===== src/rtl/rob.sv =====
// Reorder buffer: circular queue of in-flight instructions that collects
// out-of-order results from the CDB and retires them to commit in program order.
module rob #(
  parameter int DEPTH = 8,
  parameter int XLEN  = 64,
  localparam int IDX_W = $clog2(DEPTH),
  localparam int EXC_W = 6
) (
  input  logic             clk_i,
  input  logic             rst_i,
  input  logic             flush_i,
  input  logic             issue_valid_i,
  output logic             issue_ready_o,
  input  logic [31:0]      issue_instr_i,
  input  logic [XLEN-1:0]  issue_pc_i,
  input  logic [4:0]       issue_rd_idx_i,
  input  logic             issue_res_ready_i,
  input  logic             issue_except_raised_i,
  input  logic [EXC_W-1:0] issue_except_code_i,
  output logic [IDX_W-1:0] issue_tail_idx_o,
  input  logic             cdb_valid_i,
  input  logic [IDX_W-1:0] cdb_idx_i,
  input  logic [XLEN-1:0]  cdb_value_i,
  input  logic             cdb_except_raised_i,
  input  logic [EXC_W-1:0] cdb_except_code_i,
  input  logic [IDX_W-1:0] opq_idx_i,
  output logic             opq_ready_o,
  output logic [XLEN-1:0]  opq_value_o,
  output logic             comm_valid_o,
  input  logic             comm_ready_i,
  output logic [31:0]      comm_instr_o,
  output logic [XLEN-1:0]  comm_pc_o,
  output logic [4:0]       comm_rd_idx_o,
  output logic [XLEN-1:0]  comm_value_o,
  output logic             comm_except_raised_o,
  output logic [EXC_W-1:0] comm_except_code_o,
  output logic [IDX_W-1:0] comm_head_idx_o
);

  localparam logic [IDX_W:0]   CNT_FULL = (IDX_W+1)'(DEPTH);
  localparam logic [IDX_W:0]   CNT_ONE  = (IDX_W+1)'(1);
  localparam logic [IDX_W-1:0] PTR_ONE  = IDX_W'(1);

  logic [DEPTH-1:0] valid_q;
  logic [DEPTH-1:0] rdy_q;
  logic [IDX_W-1:0] head_q;
  logic [IDX_W-1:0] tail_q;
  logic [IDX_W:0]   count_q;

  logic [31:0]      instr_q [DEPTH];
  logic [XLEN-1:0]  pc_q    [DEPTH];
  logic [4:0]       rd_q    [DEPTH];
  logic [XLEN-1:0]  value_q [DEPTH];
  logic             exc_q   [DEPTH];
  logic [EXC_W-1:0] code_q  [DEPTH];

  logic push;
  logic pop;
  logic cdb_wr;

  // Full is judged from the registered count only, so a same-cycle pop never frees a slot.
  assign issue_ready_o    = (count_q != CNT_FULL);
  assign issue_tail_idx_o = tail_q;
  assign push             = issue_valid_i & issue_ready_o;
  assign comm_valid_o     = valid_q[head_q] & rdy_q[head_q];
  assign pop              = comm_valid_o & comm_ready_i;
  assign cdb_wr           = cdb_valid_i & valid_q[cdb_idx_i];

  assign comm_instr_o         = instr_q[head_q];
  assign comm_pc_o            = pc_q[head_q];
  assign comm_rd_idx_o        = rd_q[head_q];
  assign comm_value_o         = value_q[head_q];
  assign comm_except_raised_o = exc_q[head_q];
  assign comm_except_code_o   = code_q[head_q];
  assign comm_head_idx_o      = head_q;

  assign opq_ready_o = valid_q[opq_idx_i] & rdy_q[opq_idx_i];
  assign opq_value_o = value_q[opq_idx_i];

  // Control state: occupancy flags and queue pointers
  always_ff @(posedge clk_i) begin
    if (rst_i || flush_i) begin
      valid_q <= '0;
      rdy_q   <= '0;
      head_q  <= '0;
      tail_q  <= '0;
      count_q <= '0;
    end else begin
      if (cdb_wr) rdy_q[cdb_idx_i] <= 1'b1;
      if (pop) begin
        valid_q[head_q] <= 1'b0;
        head_q          <= head_q + PTR_ONE;
      end
      // Push is ordered after CDB so its fields win on an index collision.
      if (push) begin
        valid_q[tail_q] <= 1'b1;
        rdy_q[tail_q]   <= issue_res_ready_i | issue_except_raised_i;
        tail_q          <= tail_q + PTR_ONE;
      end
      case ({push, pop})
        2'b10:   count_q <= count_q + CNT_ONE;
        2'b01:   count_q <= count_q - CNT_ONE;
        default: count_q <= count_q;
      endcase
    end
  end

  // Payload storage: never reset, qualified by valid_q
  always_ff @(posedge clk_i) begin
    if (cdb_wr) begin
      value_q[cdb_idx_i] <= cdb_value_i;
      exc_q[cdb_idx_i]   <= cdb_except_raised_i;
      code_q[cdb_idx_i]  <= cdb_except_code_i;
    end
    if (push) begin
      instr_q[tail_q] <= issue_instr_i;
      pc_q[tail_q]    <= issue_pc_i;
      rd_q[tail_q]    <= issue_rd_idx_i;
      value_q[tail_q] <= '0;
      exc_q[tail_q]   <= issue_except_raised_i;
      code_q[tail_q]  <= issue_except_code_i;
    end
  end

endmodule


===== config.mk =====
export PLATFORM = ihp-sg13g2
export DESIGN_NAME = rob
export DESIGN_NICKNAME = d
export VERILOG_FILES = /design/src/rtl/rob.sv
export SDC_FILE = /design/constraint.sdc
export NUM_CORES = 2
export LEC_CHECK = 0
export BUFFER_PORTS_ARGS = -buffer_cell sg13g2_buf_4
export CORE_UTILIZATION = 46
export CTS_BUF_LIST = sg13g2_buf_8
export CTS_CLUSTER_DIAMETER = 60
export DETAILED_ROUTE_END_ITERATION = 10
export GPL_TIMING_DRIVEN = 0
export PLACE_DENSITY = 0.73
export SYNTH_ARGS = -nofsm -noshare
export SYNTH_HDL_FRONTEND = slang
export SYNTH_SLANG_ARGS = --single-unit

===== constraint.sdc =====
create_clock -name clk_i -period 1.3 [get_ports clk_i]
set_input_delay 0.195 -clock clk_i [delete_from_list [all_inputs] [get_ports clk_i]]
set_output_delay 0.195 -clock clk_i [all_outputs]
set_load 0.005 [all_outputs]

-- After elaboration in Yosys (flattened, before gate mapping)
Memory sizes are Yosys's and may differ from the RTL's. A register that Yosys moved wholly into a read port is not among the register bits.
Index checks and enable logic that the tools add are counted.
- register bits after elaboration: 26
- memory bits (writable): 1376
- bits of input ports: 192
- output and inout bits: 245
- logic and storage cells: 80
- memories kept: 6
- add/sub/neg operators: 4
- magnitude comparators: 7
- equality and inequality tests: 3
- mux-type cells: 40
- bitwise operators: 10
- reduce and logical (&&, ||, !) cells: 5
- memories (name ; depth ; bits a word ; rd ports ; clocked after memory_dff ; write ports ; line ; source):
    pc_q ; 8 ; 64 ; 1 ; 1 ; 1 ; 51 ; logic [XLEN-1:0] pc_q [DEPTH];
    value_q ; 8 ; 64 ; 2 ; 1 ; 2 ; 53 ; logic [XLEN-1:0] value_q [DEPTH];
    instr_q ; 8 ; 32 ; 1 ; 1 ; 1 ; 50 ; logic [31:0] instr_q [DEPTH];
    code_q ; 8 ; 6 ; 1 ; 1 ; 2 ; 55 ; logic [EXC_W-1:0] code_q [DEPTH];
    rd_q ; 8 ; 5 ; 1 ; 1 ; 1 ; 52 ; logic [4:0] rd_q [DEPTH];
    exc_q ; 8 ; 1 ; 1 ; 1 ; 2 ; 54 ; logic exc_q [DEPTH];
- operators with widths (operator ; number):
    two-way mux 8 bit ; 6
    two-way mux 3 bit ; 12
    < comparator 3 x 4 -> 1 bit (second input constant) ; 4
    OR 8 bit ; 2
    binary-select mux 1 bit (select 3 bit) ; 5
    two-way mux 1 bit ; 12
    demux 1 bit (select 3 bit) ; 3
    greater-or-equal comparator 3 x 1 -> 1 bit (second input constant) ; 3
    AND 8 bit ; 1
    bitwise mux 8 bit ; 1
    NOT 8 bit ; 1
    case mux 4 bit (2 select lines) ; 1
    adder 3 x 1 -> 3 bit (second input constant) ; 2
    AND 1 bit ; 5
    adder 4 x 1 -> 4 bit (second input constant) ; 1
    != test 4 bit (second input constant) ; 1
    subtractor 4 x 1 -> 4 bit (second input constant) ; 1
    logical AND 1 bit ; 3
    == test 2 x 1 -> 1 bit (second input constant) ; 1
    == test 2 bit (second input constant) ; 1
    nonzero test 2 bit ; 1
    logical OR 1 bit ; 1
    OR 1 bit ; 1

-- Logic depth before layout (Yosys ltp)
- depth after elaboration: 10
- mapped depth: 11
- mapped depth without buffers: 6

-- Least setup slack after synthesis
OpenSTA, ideal clock, no wires.
- path kind: flip-flop to flip-flop
- from: register count_q[0]
- to: memory instr_q[3][0]
- library setup time: 122 ps
- data arrival time: 1174 ps
- required time: 1178 ps
- slack: 3 ps
- cell stages (with the launch flop): 12
- path buffers: 6
- period minus slack after synthesis: 1297 ps
- cells stage by stage: dfrbpq_1 buf_16 nor3_2 a21oi_2 buf_8 nand3_1 buf_8 nor2_2 buf_8 buf_16 buf_16 mux2_1
- word-level cells in the longest chain between the ends: 4
- ends and longest elaborated chain (item ; line ; source):
    start: declaration ; 48 ; logic [IDX_W:0] count_q;
    start signal: assignment ; 101 ; 2'b10: count_q <= count_q + CNT_ONE;
    start signal: assignment ; 102 ; 2'b01: count_q <= count_q - CNT_ONE;
    start signal: assignment ; 103 ; default: count_q <= count_q;
    != test 4 bit ; 62 ; assign issue_ready_o = (count_q != CNT_FULL);
    AND 1 bit ; 64 ; assign push = issue_valid_i & issue_ready_o;
    two-way mux 1 bit ; 115 ; if (push) begin
    two-way mux 1 bit (implied by the code) ; 116 ; instr_q[tail_q] <= issue_instr_i;
    end: declaration ; 50 ;
Every way passes these cells.

==> results.md <==
Worst hold path:
- The class of the worst hold path is input pin to register.
- The launch point of the worst hold path is flush_i.
- Along the worst hold path, the cell count comes to 5.
- The end of the worst hold path is valid_q[2].

Clock network:
- The number of H-tree levels is 5.
- The clock-pin slew on the worst setup and hold paths is 0.03 ns.
- The cell at the root of the clock tree is buf_8.
- For the worst-skew pair, the clock arrives at the later sink with an insertion delay of 0.50 ns.
- The longest clock path from root to sink contains 4 buffers.
- TritonCTS created 248 clock buffers.
- The CTS tree is done.
- The number of clock sinks seen by CTS is 1405.

Synthesis:
- The cell area that synthesis handed to floorplanning was 130000 µm².
- The area share of the largest cell type after synthesis is 53.0%.
- The largest family of logic cells by synthesized area is multiplexers.
- The synthesized instance count is 5489.
- Yosys instantiated no cell more often than dfrbpq_1.
- Counting instances in the post-synthesis netlist gives the leading cell types as dfrbpq_1, nand2_1, mux2_1.
- The number of distinct library cells after synthesis is 36.
- Of the total synthesized cell area, the portion taken by XOR and XNOR cells is 0.0670%.
- The share of the Yosys chip area taken by registers is 53.0%.
- The largest total area in the synthesized netlist belongs to dfrbpq_1.
- Summing the areas of all compound-gate instances in the mapped netlist gives 4.53% of the synthesized area.
- Among all flip-flop cells after synthesis, the most frequent one is dfrbpq_1.
- The synthesized design contains 1405 register bits.
- The average footprint of a synthesized cell is 23.7 µm².
- The number of warning messages in the yosys log is 1.
- Ranked by total cell area, the synthesized netlist is headed by dfrbpq_1, mux2_1, mux4_1.
- The post-synthesis mux area share is 28.6%.
- Of the total synthesized cell area, the portion taken by AND, OR, NAND and NOR gates is 7.31%.

Power:
- The leakage power figure is 8700 nW.
- The net switching component of the power is 15.6 mW.
- The power share of the combinational group is 6.9%.
- For this design the ratio of total power to cell area is 589 nW/µm².
- The internal portion of the total power is 80.8 mW.
- The clock network burns 28.6% of the power.
- The switching share of power is 16.2%.
- Per report_power, the sequential group accounts for 64.5% of the total.
- Overall power consumption after layout is estimated at 96.3 mW.
- The peak ir drop on the vdd network is 11.8 mV.

Setup path:
- Data on the critical path arrives at its endpoint at 1.62 ns.
- The maximum net fanout on the critical path is 7.
- The startpoint identified for the worst register-to-register timing path is count_q[0].
- At the worst endpoint, the required time is 1.11 ns.
- The startpoint type of the worst setup path is a register.
- The flop-to-flop setup slack is -0.48 ns.
- The destination of the worst register-to-register timing path is pc_q[3][33].
- Measured in cells, the most critical reg-to-reg path has a length of 12.
- The worst setup path is of the register to primary output kind.
- STA classifies the critical path endpoint as a primary output.

Cells and area:
- Relative to the synthesized area, the layout overhead comes to 25.8%.
- The area of all placed cells without fillers is 164000 µm².
- Cells fill 58.2% of the core in the end.
- The finished layout holds 8113 standard cells, fillers aside.
- The number of fillers in the final layout is 13.5k.
- Of the cells placed in the final design, the portion with a size suffix greater than 1 is 16.1%.
- Summing all multi-input logic gate instances after layout gives 52700 µm².
- The net count of the finished layout is 8232.
- In the final layout, flip-flops and latches occupy 69000 µm².

Detailed routing:
- The number of DRC violations after detailed-routing iteration 0 is 3219.
- Once detail routing completed, the nets flagged for antenna violations numbered 0.
- The number of iterations in the first detailed-routing pass is 7.
- The remaining design rule violation count is 0.
- The via count normalized by instance count is 6.16.
- After detailed routing, the Metal3 layer carries 133000 µm of wire.
- The average wire per standard cell is 38.7 µm.
- The Metal4 routed wirelength is 14300 µm.
- After detailed routing, the wire length on Metal2 is 166000 µm.
- Across all layers, the routed design uses 50.0k vias.
- Wires add up to 314000 µm.

Global routing:
- Global routing consumed, on the Metal2 layer, 30.3% of the routing resources.
- Global routing used 12.3% of the available tracks.
- The first-pass GRT wire length is 444000 µm.
- The pin count of the biggest net entering global routing is 17.
- The via count of the first global-routing pass is 51.4k.
- The Metal4 layer usage reported by global route is 0.708%.
- The global routing Metal3 resource utilization is 19.0%.
- The initial antenna violation count was 14.
- The total global routing overflow is 0.
- Metal2 is the most crowded layer.

Floorplanning:
- The starting utilization of the core area is 46.3%.
- The floorplan die width is 567 µm.
- The die extent in y is 567 µm.
- The I/O pin count is 437.
- The overall die area is 321000 µm².
- The row count is 140.
- The number of tap instances is 0.
- The area of the core region is 281000 µm².

STA:
- The final number of max-transition violations is 0.
- Across all setup checks in the final design, the least slack found is -0.518 ns.
- The time the worst path needs with I/O delays and setup is 1.82 ns.
- Setup violations remaining at the end of the flow were counted as 1499.
- The worst-margin pin slew is 0.469 ns.
- The count of endpoints failing hold in the final timing report is 0.
- The normalized max-slew margin is 81.3%.
- The number of max-fanout violations in the final report came to 1.
- Setup repair after global routing could not meet its margin everywhere.
- The worst clock skew is 0.0190 ns.
- After routing, the total negative slack on setup checks comes to -409.29 ns.
- The post-route fraction of the period consumed by the critical path is 140%.
- The tightest hold path in the finished design has a slack of 0.0713 ns.
- Timing would allow up to 550 MHz.

Placement:
- The HPWL after detailed placement is 240000 µm.
- Routability-driven placement finished with a final weighted congestion of 0.508.
- The setup slack at placement is -1.05 ns.
- The total placed instance area is 147000 µm².
- After detailed placement, the design holds a cell count of 7533.
- In this run the tool buffered the top-level ports with 251 buffer cells.

Status:
- The final reports fail on max-fanout violations, negative setup slack.
- The run finished, with violations left.

Run:
- The number of violations of the max-capacitance limit is 0.
==> area by class of cell <==
cell class,instances,share of cell area [%]
multi-input cells,3434,32.2
inverters,8,0.0300
diodes,2,0.00666
tie cells,1405,6.23
clock buffers,267,3.85
repair buffers,905,8.71
plain buffers,633,6.49
clock inverters,54,0.291
flip-flops and latches,1405,42.2
==> state kept, by name (all words and copies together), names as in the netlist, named ones only <==
name and cells:
value_q 512, comm_head_idx_o 3, issue_tail_idx_o 3, instr_q 256, code_q 48, rdy_q 8, valid_q 8, rd_q 40
count_q 4, exc_q 8, pc_q 512
==> power by group through the flow <==
stage               logic (mW)  registers, mW  clock network (mW)
floorplan                 4.27           62.4                   0
global placement          5.72           62.6                   0
CTS                       6.50           62.2                27.5
finish                    6.62           62.2                27.5
detailed placement        5.91           62.7                   0
global route              7.14           62.3                29.2
==> kinds of logic (layout without fill, tap and decap cells) <==
| kind of cell | Yosys count | in the layout |
|---|---|---|
| flip-flops | 1405 | 1405 |
| other | 1 | 1407 |
| XOR/XNOR | 6 | 6 |
| AO/OA/AOI/OAI | 648 | 648 |
| multiplexers | 1523 | 1523 |
| buffers and inverters | 649 | 1867 |
| AND/OR/NAND/NOR | 1257 | 1257 |
==> repair_timing <==
action,4_1_cts,5_1_grt
pin swaps,4,7
resized for setup,859,138
setup buffers,53,28
endpoints found under the setup margin,1569,1622
cloned,0,0
endpoints found under the hold margin,1375,1
hold buffers,180,1
==> critical path, cell delays in order (launching register included) <==
cell and delay (ns):
dfrbpq_2 0.20, buf_16 0.09, buf_16 0.10, buf_16 0.08
buf_16 0.08, buf_16 0.07, mux4_1 0.21, mux2_2 0.19
buf_8 0.10
==> per-layer routing <==
metal	vias to the layer above	part of all wire [%]
Metal1	25001	-
Metal2	23456	53
Metal3	1499	43
Metal4	44	4.6
Metal5	-	0.15
==> how the worst max path moves through the flow <==
stage | from | endpoint | slack [ns] | depth (start not counted)
after floorplan | count_q[0] | instr_q[3][0] | 0.003 | 11
after global placement | register | comm_pc_o[3] | -0.71 | 6
after detailed placement | cdb_valid_i | value_q[5][52] | -1.05 | 12
after CTS | register | comm_value_o[58] | -0.65 | 7
after global routing | register | comm_value_o[58] | -0.70 | 7
final | register | comm_instr_o[27] | -0.52 | 8
==> placed cells by master (no fill, tap or decap), drive strengths merged, types with 3 or more instances in the layout <==
cell and instances:
a21oi 593, and2 65, and3 7, and4 3, buf 1624, dfrbpq 1405
dlygate4sd3 181, inv 62, mux2 1048, mux4 475, nand2 1082, nand2b 3
nand3 16, nand4 8, nor2 41, nor2b 6, nor3 16, nor4 3
o21ai 53, or2 6, tiehi 1405, xnor2 5
No activity file was read; power rests on OpenSTA's default activity.
